File: config.mk
export PLATFORM = ihp-sg13g2
export DESIGN_NAME = mem_arbiter
export DESIGN_NICKNAME = d
export VERILOG_FILES = /design/src/rtl/mem_arbiter.sv
export SDC_FILE = /design/constraint.sdc
export NUM_CORES = 1
export LEC_CHECK = 0
export BUFFER_PORTS_ARGS = -buffer_cell sg13g2_buf_2
export CAP_MARGIN = 20
export CORE_AREA = 18 18 210 213
export CTS_BUF_LIST = sg13g2_buf_8
export DETAILED_ROUTE_END_ITERATION = 10
export DIE_AREA = 0 0 228 231
export SETUP_SLACK_MARGIN = 0.15
export SYNTH_ARGS = -nofsm -noshare
export SYNTH_HDL_FRONTEND = slang
export SYNTH_SLANG_ARGS = --single-unit
File: constraint.sdc
create_clock -name clk -period 1.2 [get_ports clk]
set_input_delay 0.06 -clock clk [delete_from_list [all_inputs] [get_ports clk]]
set_output_delay 0.06 -clock clk [all_outputs]
set_load 0.05 [all_outputs]
File: src/rtl/mem_arbiter.sv
// Shares one memory port between CPU port A and req/ack master B, one
// transaction at a time, with a watchdog that aborts unanswered requests.
module mem_arbiter #(
  parameter int unsigned RV      = 32,
  parameter int unsigned AW      = 31,
  parameter bit          RR      = 1'b1,
  parameter int unsigned TIMEOUT = 255
) (
  input  logic            clk,
  input  logic            reset,
  input  logic [AW-1:0]   a_addr,
  input  logic            a_ifetch,
  input  logic [1:0]      a_rstrobe,
  input  logic [RV/8-1:0] a_wmask,
  input  logic [RV-1:0]   a_wdata,
  output logic [RV-1:0]   a_rdata,
  output logic            a_rdone,
  output logic            a_wdone,
  input  logic            b_req,
  input  logic            b_we,
  input  logic [AW-1:0]   b_addr,
  input  logic [RV/8-1:0] b_wmask,
  input  logic [RV-1:0]   b_wdata,
  output logic [RV-1:0]   b_rdata,
  output logic            b_ack,
  output logic            m_req,
  output logic            m_we,
  output logic [AW-1:0]   m_addr,
  output logic [RV/8-1:0] m_wmask,
  output logic [RV-1:0]   m_wdata,
  input  logic            m_ack,
  input  logic [RV-1:0]   m_rdata,
  output logic            err
);

  localparam int unsigned MW = RV / 8;
  localparam int unsigned CW = $clog2(TIMEOUT);

  typedef enum logic [1:0] {
    S_IDLE   = 2'd0,
    S_BUSY_A = 2'd1,
    S_BUSY_B = 2'd2,
    S_DONE   = 2'd3
  } state_e;

  state_e          state_q, state_d;
  logic [CW-1:0]   cnt_q, cnt_d;
  logic            m_req_q, m_req_d;
  logic            m_we_q, m_we_d;
  logic [AW-1:0]   m_addr_q, m_addr_d;
  logic [MW-1:0]   m_wmask_q, m_wmask_d;
  logic [RV-1:0]   m_wdata_q, m_wdata_d;
  logic [RV-1:0]   a_rdata_q, a_rdata_d;
  logic [RV-1:0]   b_rdata_q, b_rdata_d;
  logic            a_rdone_q, a_rdone_d;
  logic            a_wdone_q, a_wdone_d;
  logic            b_ack_q, b_ack_d;
  logic            err_q, err_d;
  logic            last_b_q, last_b_d;
  logic            a_wr_q, a_wr_d;

  logic            a_pend_c;
  logic            a_wr_c;
  logic            grant_a_c;
  logic [RV-1:0]   rd_c;

  // Next-state, grant and completion logic
  always_comb begin
    state_d   = state_q;
    cnt_d     = cnt_q;
    m_req_d   = m_req_q;
    m_we_d    = m_we_q;
    m_addr_d  = m_addr_q;
    m_wmask_d = m_wmask_q;
    m_wdata_d = m_wdata_q;
    a_rdata_d = a_rdata_q;
    b_rdata_d = b_rdata_q;
    last_b_d  = last_b_q;
    a_wr_d    = a_wr_q;
    a_rdone_d = 1'b0;
    a_wdone_d = 1'b0;
    b_ack_d   = 1'b0;
    err_d     = 1'b0;
    rd_c      = m_rdata;

    a_pend_c  = a_ifetch | (|a_rstrobe) | (|a_wmask);
    a_wr_c    = |a_wmask;
    // On a tie A wins unless round-robin says A went last
    grant_a_c = a_pend_c & (~b_req | (RR == 1'b0) | last_b_q);

    case (state_q)
      S_IDLE: begin
        if (grant_a_c) begin
          state_d   = S_BUSY_A;
          cnt_d     = '0;
          m_req_d   = 1'b1;
          m_we_d    = a_wr_c;
          m_addr_d  = a_addr;
          m_wmask_d = a_wr_c ? a_wmask : {MW{1'b1}};
          m_wdata_d = a_wdata;
          a_wr_d    = a_wr_c;
        end else if (b_req) begin
          state_d   = S_BUSY_B;
          cnt_d     = '0;
          m_req_d   = 1'b1;
          m_we_d    = b_we;
          m_addr_d  = b_addr;
          m_wmask_d = b_we ? b_wmask : {MW{1'b1}};
          m_wdata_d = b_wdata;
        end
      end
      S_BUSY_A, S_BUSY_B: begin
        if (m_ack || (cnt_q == CW'(TIMEOUT - 1))) begin
          state_d  = S_DONE;
          m_req_d  = 1'b0;
          err_d    = ~m_ack;
          rd_c     = m_ack ? m_rdata : {RV{1'b1}};
          last_b_d = (state_q == S_BUSY_B);
          if (state_q == S_BUSY_B) begin
            b_ack_d   = 1'b1;
            b_rdata_d = rd_c;
          end else begin
            a_rdata_d = rd_c;
            a_wdone_d = a_wr_q;
            a_rdone_d = ~a_wr_q;
          end
        end else begin
          cnt_d = cnt_q + CW'(1);
        end
      end
      S_DONE: begin
        // One dead cycle so the requester can drop its level request
        state_d = S_IDLE;
      end
      default: begin
        state_d = S_IDLE;
      end
    endcase
  end

  always_ff @(posedge clk) begin
    if (!reset) begin
      state_q   <= S_IDLE;
      cnt_q     <= '0;
      m_req_q   <= 1'b0;
      m_we_q    <= 1'b0;
      m_addr_q  <= '0;
      m_wmask_q <= '0;
      m_wdata_q <= '0;
      a_rdata_q <= '0;
      b_rdata_q <= '0;
      a_rdone_q <= 1'b0;
      a_wdone_q <= 1'b0;
      b_ack_q   <= 1'b0;
      err_q     <= 1'b0;
      last_b_q  <= 1'b1;
      a_wr_q    <= 1'b0;
    end else begin
      state_q   <= state_d;
      cnt_q     <= cnt_d;
      m_req_q   <= m_req_d;
      m_we_q    <= m_we_d;
      m_addr_q  <= m_addr_d;
      m_wmask_q <= m_wmask_d;
      m_wdata_q <= m_wdata_d;
      a_rdata_q <= a_rdata_d;
      b_rdata_q <= b_rdata_d;
      a_rdone_q <= a_rdone_d;
      a_wdone_q <= a_wdone_d;
      b_ack_q   <= b_ack_d;
      err_q     <= err_d;
      last_b_q  <= last_b_d;
      a_wr_q    <= a_wr_d;
    end
  end

  assign a_rdata = a_rdata_q;
  assign a_rdone = a_rdone_q;
  assign a_wdone = a_wdone_q;
  assign b_rdata = b_rdata_q;
  assign b_ack   = b_ack_q;
  assign m_req   = m_req_q;
  assign m_we    = m_we_q;
  assign m_addr  = m_addr_q;
  assign m_wmask = m_wmask_q;
  assign m_wdata = m_wdata_q;
  assign err     = err_q;

endmodule

; ---- Word-level counts from Yosys, hierarchy flattened
; Cells that the tools add are included.
; W data, S select, Z words.
[op_classes]
reduce_logical = 17
addsub = 1
eq_ne = 7
mux = 24
bitwise = 11
[op_table]
columns = operator, count
row1 = $mux W32, 3
row2 = $mux W31, 2
row3 = $mux W8, 3
row4 = $mux W4, 4
row5 = $pmux W8 S2, 1
row6 = $reduce_and A3 Y1, 5
row7 = $add A8 B1 Y8 const B, 1
row8 = $eq A8 B8 Y1 const B, 1
row9 = $reduce_and A2 Y1, 4
row10 = $reduce_or A4 Y1, 2
row11 = $not A1 Y1, 7
row12 = $mux W1, 6
row13 = $mux W2, 3
row14 = $pmux W2 S3, 1
row15 = $eq A2 B2 Y1 const B, 2
row16 = $ne A2 B2 Y1 const B, 2
row17 = $reduce_bool A2 Y1, 2
row18 = $reduce_or A2 Y1, 2
row19 = $ne A3 B3 Y1 const B, 1
row20 = $or A1 B1 Y1, 3
row21 = $eq A2 B1 Y1 const B, 1
row22 = $logic_not A2 Y1, 1
row23 = $pmux W1 S2, 1
row24 = $and A1 B1 Y1, 1
row25 = $logic_or A1 B1 Y1, 1
[totals]
reg_bits = 149
word_cells = 75
output_inout_bits = 137
input_bits = 174

; ---- Depth between registers and ports, before layout
; Gate-level depths: netlist of the first run.
[depth]
word_depth = 6
mapped_depth = 9
mapped_depth_nobuf = 5

; ---- Worst setup path after synthesis of the first run
; No wires, ideal clock.
[synth_path]
path_kind = reg2reg
startpoint = reg cnt_q[5]
endpoint = reg b_rdata_q[10], in the netlist b_rdata[10]
n_path_buf = 3
synth_period_minus_slack_ns = 1.185
required_ns = 1.074
path_stages_with_launch = 9
path_slack_ns = 0.015
arrival_ns = 1.058
setup_time_ns = 0.126
cell_sequence = dfrbpq_1 nand4_1 nor3_2 o21ai_1 buf_4 or2_1 buf_4 buf_8 o21ai_1
[synth_between]
elab_chain_len = 3
[synth_lines]
columns = element, line
row1 = start: declaration, 47  ; logic [CW-1:0] cnt_q, cnt_d;
row2 = start signal: assignment, 160  ; cnt_q <= cnt_d;
row3 = $eq A8 B8 Y1, 113  ; if (m_ack || (cnt_q == CW'(TIMEOUT - 1))) begin
row4 = $logic_or A1 B1 Y1, 113
row5 = $reduce_and A3 Y1 (no line), --
row6 = end signal: assignment, 167  ; b_rdata_q <= b_rdata_d;
row7 = end: declaration, 54  ; logic [RV-1:0] b_rdata_q, b_rdata_d;
; Every way passes these cells.
; A chain may end at the register's enable or synchronous reset.

; ---- Worst setup path after layout of the first run
[layout_path]
startpoint = reg cnt_q[7]
endpoint = reg b_rdata_q[15], in the netlist b_rdata[15]
; Same word-level chain as after synthesis.

==> summary.md, run 1 <==
| Metric | Value |
|---|---|
| Dpl cell area | 0.0175 mm^2 |
| Num CTS Buffers | 49 |
| Clock skew | 0.00742 ns |
| CTS tree | built |
| Post-route cell area | 0.0229 mm^2 |
| Mapped Cells | 773 |
| Gr usage total | 10.6% |
| Netlist cell types | 30 |
| Bufs on Longest Clock Path | 3 |
| Mapped cell area | 0.0127 mm^2 |
| #FFs+latches synth | 149 |
| FP Rows | 51 |
| PwrDens | 662 mW/mm^2 |
| Remaining antenna violation count | 0 |
| Post-route minimum period | 1.12 ns |
| Grt ovf | 0 |
| Clock-pin slew on the worst setup and hold paths | 0.03 ns |
| Leading area contributor after synthesis | dfrbpq_1 |
| Slew at the pin with the worst max-slew slack | 0.253 ns |
| Failing checks | fanout limit |
| Top-area cell type share of the netlist area | 57.5% |
| Die H | 231 um |
| R2R setup slack | 0.08 ns |
| Clock root cell | buf_8 |
| DRC viols | 0 |
| Cells after DPL | 1297 |
| Drt first-iter violations | 579 |
| Post-Place Setup Slack | 0.00666 ns |
| Fin Hold WS | 0.0361 ns |
| I/O pins | 311 |
| DR pass1 iterations | 4 |
| Vias in the first global route | 8696 |
| Total of max-cap violations | 0 |
| WP data required | 1.36 ns |
| Area Growth Syn to Fin | 80.1% |
| TAP cells | 0 |
| Commonest non-fill, non-tap cells in the layout | buf_2 (331), dlygate4sd3_1 (164), tiehi (149) |
| First-pass GRT wire length | 64.0 mm |
| WS Path Type | reg -> reg |
| Starting density of the core | 34.4% |
| Crit path DAT | 1.29 ns |
| Slew HR | 89.9% |
| IO buf count | 310 |
| Largest net degree at the start of global routing | 17 |
| DR WL/cell | 28.4 um |
| Final TNS setup | 0 ns |
| Fin crit share | 93.7% |
| Total wire length | 44.1 mm |
| Final Non-Filler Cells | 1553 |
| H-tree depth | 5 |
| Status | complete, but fails checks |
| Leakage | 1100 nW |
| Worst-path maximum fanout | 6 |
| Final setup violation count | 0 |
| Fin. max-slew vios | 0 |
| Top cells by area, synth | dfrbpq_1 (57%), a21oi_1 (12%), o21ai_1 (11%) |
| Ratio of cells with drive above 1 in the final layout | 34.5% |
| Crit end category | flip-flop |
| Ant diodes | 0 |
| Die Wd | 228 um |
| Sequential-to-total area share from yosys stat | 57.5% |
| Final GP Congestion | 0.624 |
| Vias per inst | 5.42 |
| Core area | 0.0369 mm^2 |
| RSZ-0062 raised after global routing | yes |
| Synth Flop Type | dfrbpq_1 |
| Commonest non-fill, non-tap cell in the layout | buf_2 |
| FMAX | 889 MHz |
| Max-fanout violation count | 1 |
| Fin. Hold Viols | 0 |
| Worst setup margin | 0.0750 ns |
| Dpl hpwl | 29.0 mm |
| Vias after detailed routing | 8412 |
| Clk sinks | 149 |
| Initial antenna violation count | 0 |
| NumNets Final | 1718 |
| Worst hold-check path type | in -> reg |
| Syn avg cell area | 16.4 um^2 |
| Worst vdd ir | 8080 uV |
| Worst-Skew Late Latency | 0.30 ns |
| Yosys warns | 1 |
| Total die area | 0.0527 mm^2 |
| Startpoint Class | flip-flop |
-- through the flow --
stage          power (mW)  utilization [%]
6_report             15.1             61.9
3_3_place_gp         9.68             47.3
4_1_cts              14.8             59.5
3_5_place_dp         9.69             47.3
5_1_grt              15.6             61.9
2_1_floorplan        8.71                -
-- synth_stat cells (3+ instances only) --
library cell  count
a21oi_1         172
buf_1            51
buf_2            13
buf_8             3
dfrbpq_1        149
inv_1            40
nand2_1          74
nand2b_1          3
nand3_1          38
nand4_1           4
nor2_1           13
nor2b_1          33
nor3_1            6
nor4_1            3
o21ai_1         148
or2_1             3
or3_1             3
-- report_power, final --
part / switching (mW) / internal, mW
Clock: 1.64 / 3.01
Combinational: 1.71 / 1.35
Sequential: 0.160 / 7.26
-- logic make-up after synthesis --
family	Yosys count	share of synthesized area, %
xor+xnor	2	0.229
buf+inv	109	6.34
other cells	1	0.0572
flops	149	57.5
compound gates	325	23.4
simple gates	187	12.5
-- state kept, by name, summed over array words and instances, names as in the netlist --
signal / flops
b_rdata: 32
m_wdata: 32
cnt_q: 8
b_ack: 1
state_q: 2
a_rdone: 1
m_we: 1
m_wmask: 4
m_req: 1
a_rdata: 32
a_wdone: 1
err: 1
last_b_q: 1
m_addr: 31
a_wr_q: 1
-- layer usage --
layer / vias up / global-route usage, % / wire [um] / share of wire [%]
Metal1: 4186 / - / - / -
Metal4: 6 / 0.742 / 2240 / 5.1
Metal2: 3898 / 25.8 / 22600 / 51
Metal3: 322 / 16.7 / 19300 / 44
Metal5: - / 0 / 24 / 0.054
-- path summary, 6_finish.rpt --
path,start,to,depth (start not counted)
setup reg to reg,cnt_q[7],b_rdata[15],7
hold reg to reg,a_wr_q,a_rdone,1
setup / recovery,cnt_q[7],b_rdata[15],7
hold / removal,b_we,m_we,4
-- timing repair --
item | 4_1_cts | 5_1_grt
setup endpoints to repair | 131 | 143
setup buffers | 13 | 19
pin swaps | 60 | 36
hold buffers | 163 | 1
gates cloned | 0 | 0
endpoints found under the hold margin | 130 | 1
gates resized for setup | 74 | 103
-- area by class of cell --
type	count	area (um^2)
clock buffers	49	1160
clock inverters	11	59.9
fillers	1844	14100
inverters	40	220
multi-input cells	514	5010
flip-flops and latches	149	7310
tie cells	149	1080
repair buffers	641	8040
-- critical path: stages (launching register included) --
cell	delay [ns]
dfrbpq_1	0.20
nand3b_1	0.14
nor3_2	0.13
o21ai_1	0.10
or2_1	0.14
buf_8	0.10
buf_8	0.08
o21ai_1	0.10
(Power assumes the default switching activity.)
==> inputs of run 2 (changes only) <==
- CORE_AREA: 18 18 210 213 -> 20 20 218 221
- DIE_AREA: 0 0 228 231 -> 0 0 238 241
- PLACE_DENSITY: default -> 0.71
==> summary.md, run 2 (synthesized netlist as in run 1, its figures left out) <==
| Metric | Value |
|---|---|
| Worst Setup EP | b_rdata[10] |
| Metal2 GRT Util | 24.2% (-1.6 points) |
| NumNets Final | 1707 (-0.64%) |
| Total of max-cap violations | 0 (unchanged) |
| Ant diodes | 0 (unchanged) |
| Drt first-iter violations | 755 (+30%) |
| Vias in the first global route | 8663 (-0.38%) |
| Crit path DAT | 1.38 ns (+0.09 ns) |
| Post-route minimum period | 1.21 ns (+0.0845 ns) |
| Fin. Hold Viols | 0 (unchanged) |
| First-pass GRT wire length | 64.9 mm (+1.3%) |
| Worst vdd ir | 11300 uV (+40%) |
| Total wire length | 45.3 mm (+2.7%) |
| Largest net degree at the start of global routing | 17 (unchanged) |
| R2r startpoint | cnt_q[7] |
| Sequential cell area | 0.00731 mm^2 (about the same) |
| Vias after detailed routing | 8432 (+0.24%) |
| Starting density of the core | 32.7% (-1.7 points) |
| Cells after DPL | 1282 (-1.2%) |
| Die Wd | 238 um (+4.4%) |
| Grt ovf | 0 (unchanged) |
| Bufs on Longest Clock Path | 3 (unchanged) |
| Ratio of cells with drive above 1 in the final layout | 32.2% (-2.3 points) |
| Initial antenna violation count | 0 (unchanged) |
| WS Path Type | reg -> reg |
| Leakage | 1260 nW (+15%) |
| Commonest non-fill, non-tap cells in the layout | buf_2 (332), dlygate4sd3_1 (168), tiehi (149) |
| Clock skew | 0.0215 ns (+0.0141 ns) |
| Gr usage total | 9.94% (-0.65 points) |
| Final setup violation count | 1 (+1) |
| Fin. max-slew vios | 0 (unchanged) |
| Total die area | 0.0574 mm^2 (+8.9%) |
| Status | complete, but fails checks |
| H-tree depth | 5 (unchanged) |
| Vias per inst | 5.47 (+0.95%) |
| PwrDens | 670 mW/mm^2 (+1.2%) |
| Area Growth Syn to Fin | 75.9% |
| Slew at the pin with the worst max-slew slack | 0.294 ns (+0.0408 ns) |
| DR pass1 iterations | 4 (unchanged) |
| DRC viols | 0 (unchanged) |
| Final Non-Filler Cells | 1542 (-0.71%) |
| Remaining antenna violation count | 0 (unchanged) |
| Metal3 usage | 16.0% (-0.71 points) |
| RSZ-0062 raised after global routing | yes |
| Num CTS Buffers | 49 (unchanged) |
| Failing checks | fanout limit, setup timing |
| Core area | 0.0389 mm^2 (+5.3%) |
| Clk sinks | 149 (unchanged) |
| TAP cells | 0 (unchanged) |
| Gr busiest metal | Metal2 |
| Crit path from | cnt_q[7] |
| FP Rows | 52 (+2.0%) |
| Worst r2r path cells | 7 (unchanged) |
| CTS tree | built |
| Fin crit share | 101% (+7.0 points) |
| Clock root cell | buf_8 |
| Worst-path maximum fanout | 8 (+2) |
| Max-fanout violation count | 1 (unchanged) |
| DR WL/cell | 29.4 um (+3.5%) |
| Final GP Congestion | 0.644 (+3.1%) |
| Clock-pin slew on the worst setup and hold paths | 0.03 ns (about the same) |
| Slew HR | 88.3% (-1.6 points) |
| Crit end category | flip-flop |
| Worst-Skew Late Latency | 0.32 ns (+0.02 ns) |
| Post-Place Setup Slack | 0.00461 ns (-0.00205 ns) |
| FMAX | 827 MHz (-7.0%) |
| IO buf count | 310 (unchanged) |
| GRT Metal4 Usage | 0.527% (-0.21 points) |
| Startpoint Class | flip-flop |
| WP data required | 1.37 ns (about the same) |
| Worst hold-check path type | in -> reg |
| Worst r2r dst | b_rdata[10] |
| Commonest non-fill, non-tap cell in the layout | buf_2 |
| Area occupied by multi-input gates | 0.00487 mm^2 (-2.6%) |
| Worst setup margin | -0.00953 ns (-0.0845 ns) |
| Final TNS setup | -0.00953 ns (-0.00953 ns) |
| Finished Core Util | 57.5% (-4.5 points) |
| R2R setup slack | -0.01 ns (-0.08 ns) |
| Die H | 241 um (+4.3%) |
| Dpl hpwl | 29.6 mm (+2.0%) |
| Fill cells | 1914 (+3.8%) |
| I/O pins | 311 (unchanged) |
==> run 2: changes by cell type in the layout (fill, tap and decap cells not counted), sizes merged <==
cell / previous run / this run
dlygate4sd3: 164 / 168
buf: 526 / 511
==> run 2: power breakdown <==
group | internal (mW) | switching, mW | total, mW
clock network | 3.01 | 1.65 | 4.67
registers | 7.26 | 0.164 | 7.42
logic | 1.20 | 1.67 | 2.87
total | 11.5 | 3.49 | 15.0
==> run 2: layout make-up <==
cell class,instances,share of cell area [%]
repair buffers,630,34.2
inverters,40,0.983
multi-input cells,514,21.8
clock inverters,11,0.268
clock buffers,49,5.17
flip-flops and latches,149,32.7
tie cells,149,4.84
==> run 2: worst min-delay path by stage <==
stage | to | cells past startpoint | slack (ns) | start
after CTS | a_wdone | 3 | 0.06 | reset
after detailed placement | m_addr[6] | 3 | 0.23 | b_addr[6]
after global routing | a_rdone | 3 | 0.07 | reset
final | a_rdone | 3 | 0.06 | reset
after global placement | m_addr[10] | 3 | 0.23 | b_addr[10]
after floorplan | m_wdata[10] | 2 | 0.16 | b_wdata[10]
==> run 2: layer usage <==
metal | up-vias | part of all wire [%] | wire (um)
Metal1 | 4161 | - | -
Metal2 | 3926 | 50 | 22800
Metal3 | 342 | 45 | 20200
Metal4 | 3 | 5.0 | 2280
Metal5 | - | 0.040 | 18
==> run 2: critical path, cell delays in order, from the launching register on <==
cell	delay (ns)
dfrbpq_2	0.19
nand3b_1	0.16
nor3_2	0.15
o21ai_1	0.11
or2_1	0.16
buf_8	0.11
buf_8	0.08
o21ai_1	0.10
==> run 2: timing repair <==
item | in CTS | in global routing
setup buffers | 15 | 17
hold buffers | 168 | 0
resized for setup | 68 | 76
endpoints found under the hold margin | 132 | 0
cloned | 0 | 0
pin swaps | 35 | 61
setup endpoints to repair | 122 | 126
==> run 2: per-stage QoR <==
stage,power [mW],area [um^2],hold WS [ns]
finish,15.0,22300,0.0630
global route,15.4,22300,0.0686
CTS,14.7,21600,0.0632
detailed placement,9.63,17200,0.230
global placement,9.60,17200,0.228
floorplan,8.71,13800,0.162
==> inputs of run 3 (changes only) <==
- PLACE_DENSITY: 0.71 -> default
- PLACE_DENSITY_LB_ADDON: default -> 0.25
==> summary.md, run 3 (synthesized netlist as in run 1, its figures left out) <==
| Metric | Value |
|---|---|
| NumNets Final | 1710 (+0.18%) |
| Area Growth Syn to Fin | 79.6% |
| DR WL/cell | 28.5 um (-3.0%) |
| Bufs on Longest Clock Path | 3 (unchanged) |
| Crit path DAT | 1.35 ns (-0.03 ns) |
| Max-fanout violation count | 1 (unchanged) |
| Final Non-Filler Cells | 1545 (+0.19%) |
| Critical path, cell by cell | nand4_1 > buf_1 > buf_1 > or3_1 > a21oi_2 > o21ai_1 > a21oi_1 |
| Most frequent CP cell | buf_1 |
| Total of max-cap violations | 0 (unchanged) |
| DRC viols | 0 (unchanged) |
| Commonest non-fill, non-tap cell in the layout | buf_2 |
| H-tree depth | 5 (unchanged) |
| Vias after detailed routing | 8271 (-1.9%) |
| Final TNS setup | 0 ns (+0.00953 ns) |
| Grt ovf | 0 (unchanged) |
| RSZ-0062 raised after global routing | yes |
| Slew at the pin with the worst max-slew slack | 0.280 ns (-0.0138 ns) |
| IO buf count | 310 (unchanged) |
| Ratio of cells with drive above 1 in the final layout | 35.5% (+3.3 points) |
| Cells after DPL | 1278 (-0.31%) |
| TAP cells | 0 (unchanged) |
| Clock root cell | buf_8 |
| WP data required | 1.37 ns (about the same) |
| Vias per inst | 5.35 (-2.1%) |
| Starting density of the core | 32.7% (unchanged) |
| Fin Hold WS | 0.0204 ns (-0.0426 ns) |
| Gr usage total | 9.70% (-0.25 points) |
| Post-route minimum period | 1.18 ns (-0.0246 ns) |
| Leakage | 1220 nW (-3.6%) |
| Status | complete, but fails checks |
| Drt first-iter violations | 547 (-28%) |
| Worst setup margin | 0.0150 ns (+0.0246 ns) |
| Remaining antenna violation count | 0 (unchanged) |
| Dpl hpwl | 29.6 mm (about the same) |
| Total power | 15.1 mW (+1.2%) |
| Clk sinks | 149 (unchanged) |
| CP max-delay cell | dfrbpq_2 |
| Initial antenna violation count | 0 (unchanged) |
| Worst-path maximum fanout | 5 (-3) |
| Fin. max-slew vios | 0 (unchanged) |
| Die Wd | 238 um (unchanged) |
| First-pass GRT wire length | 63.2 mm (-2.6%) |
| FMAX | 844 MHz (+2.1%) |
| Fin crit share | 98.7% (-2.0 points) |
| Slew HR | 88.8% (+0.55 points) |
| Ant diodes | 0 (unchanged) |
| Worst-Skew Late Latency | 0.30 ns (-0.02 ns) |
| PwrDens | 664 mW/mm^2 (-0.86%) |
| Worst hold-check path type | in -> reg |
| Vias in the first global route | 8593 (-0.81%) |
| FP Rows | 52 (unchanged) |
| Fin. Hold Viols | 0 (unchanged) |
| Clock-pin slew on the worst setup and hold paths | 0.03 ns (about the same) |
| Dpl cell area | 0.0172 mm^2 (about the same) |
| Total wire length | 44.0 mm (-2.8%) |
| Total die area | 0.0574 mm^2 (unchanged) |
| Startpoint Class | flip-flop |
| Die H | 241 um (unchanged) |
| Final GP Congestion | 0.621 (-3.5%) |
| CP max stage delay | 0.18 ns (about the same) |
| I/O pins | 311 (unchanged) |
| Largest net degree at the start of global routing | 17 (unchanged) |
| DR pass1 iterations | 5 (+1) |
| CTS tree | built |
| Post-Place Setup Slack | -0.0518 ns (-0.0565 ns) |
| Final setup violation count | 0 (-1) |
| Finished Core Util | 58.7% (+1.2 points) |
| Num CTS Buffers | 49 (unchanged) |
| Commonest non-fill, non-tap cells in the layout | buf_2 (330), dlygate4sd3_1 (166), tiehi (149) |
| Clock skew | 0.00482 ns (-0.0167 ns) |
| WS Path Type | reg -> reg |
| Worst vdd ir | 10400 uV (-7.8%) |
| Failing checks | fanout limit |
| Crit end category | flip-flop |
| Core area | 0.0389 mm^2 (unchanged) |
| Post-route cell area | 0.0228 mm^2 (+2.1%) |
==> run 3: cell count changes in the layout (fill, tap and decap cells not counted), sizes merged <==
cell         delta
buf             +5
dlygate4sd3     -2
==> run 3: report_power, final <==
part           internal, mW  switching [mW]
Combinational          1.34            1.72
Clock                  3.01            1.64
Sequential             7.26           0.157
Total                  11.6            3.52
==> run 3: final cells by class <==
cell class                      instances  area, um^2
Tie cell                              149        1080
Sequential cell                       149        7310
Timing Repair Buffer                  633        7820
Inverter                               40         220
Clock inverter                         11        59.9
Multi-Input combinational cell        514        5160
Clock buffer                           49        1160
Fill cell                            2015       16100
==> run 3: final timing paths <==
kind                 start          end  slack (ns)  depth (start not counted)
setup / recovery  cnt_q[3]     cnt_q[5]        0.02                          7
hold / removal       reset  b_rdata[20]        0.02                          3
setup reg to reg  cnt_q[3]     cnt_q[5]        0.02                          7
hold reg to reg     a_wr_q      a_rdone        0.28                          1
==> run 3: routing by layer <==
| metal | wire length (um) | GRT usage [%] |
|---|---|---|
| Metal4 | 2070 | 0.672 |
| Metal3 | 20000 | 16.0 |
| Metal2 | 21800 | 23.0 |
| Metal5 | 57 | 0 |
==> run 3: timing repair <==
action | in CTS | in global routing
pin swaps | 36 | 67
gates resized for setup | 69 | 133
endpoints found under the hold margin | 131 | 1
setup buffers | 25 | 16
hold buffers | 165 | 1
setup endpoints to repair | 142 | 144
==> run 3: critical path: cells and delay by family, from the launching register on <==
family | cells | cell delay, ns
flops | 1 | 0.18
compound gates | 3 | 0.33
buf+inv | 2 | 0.18
simple gates | 2 | 0.34
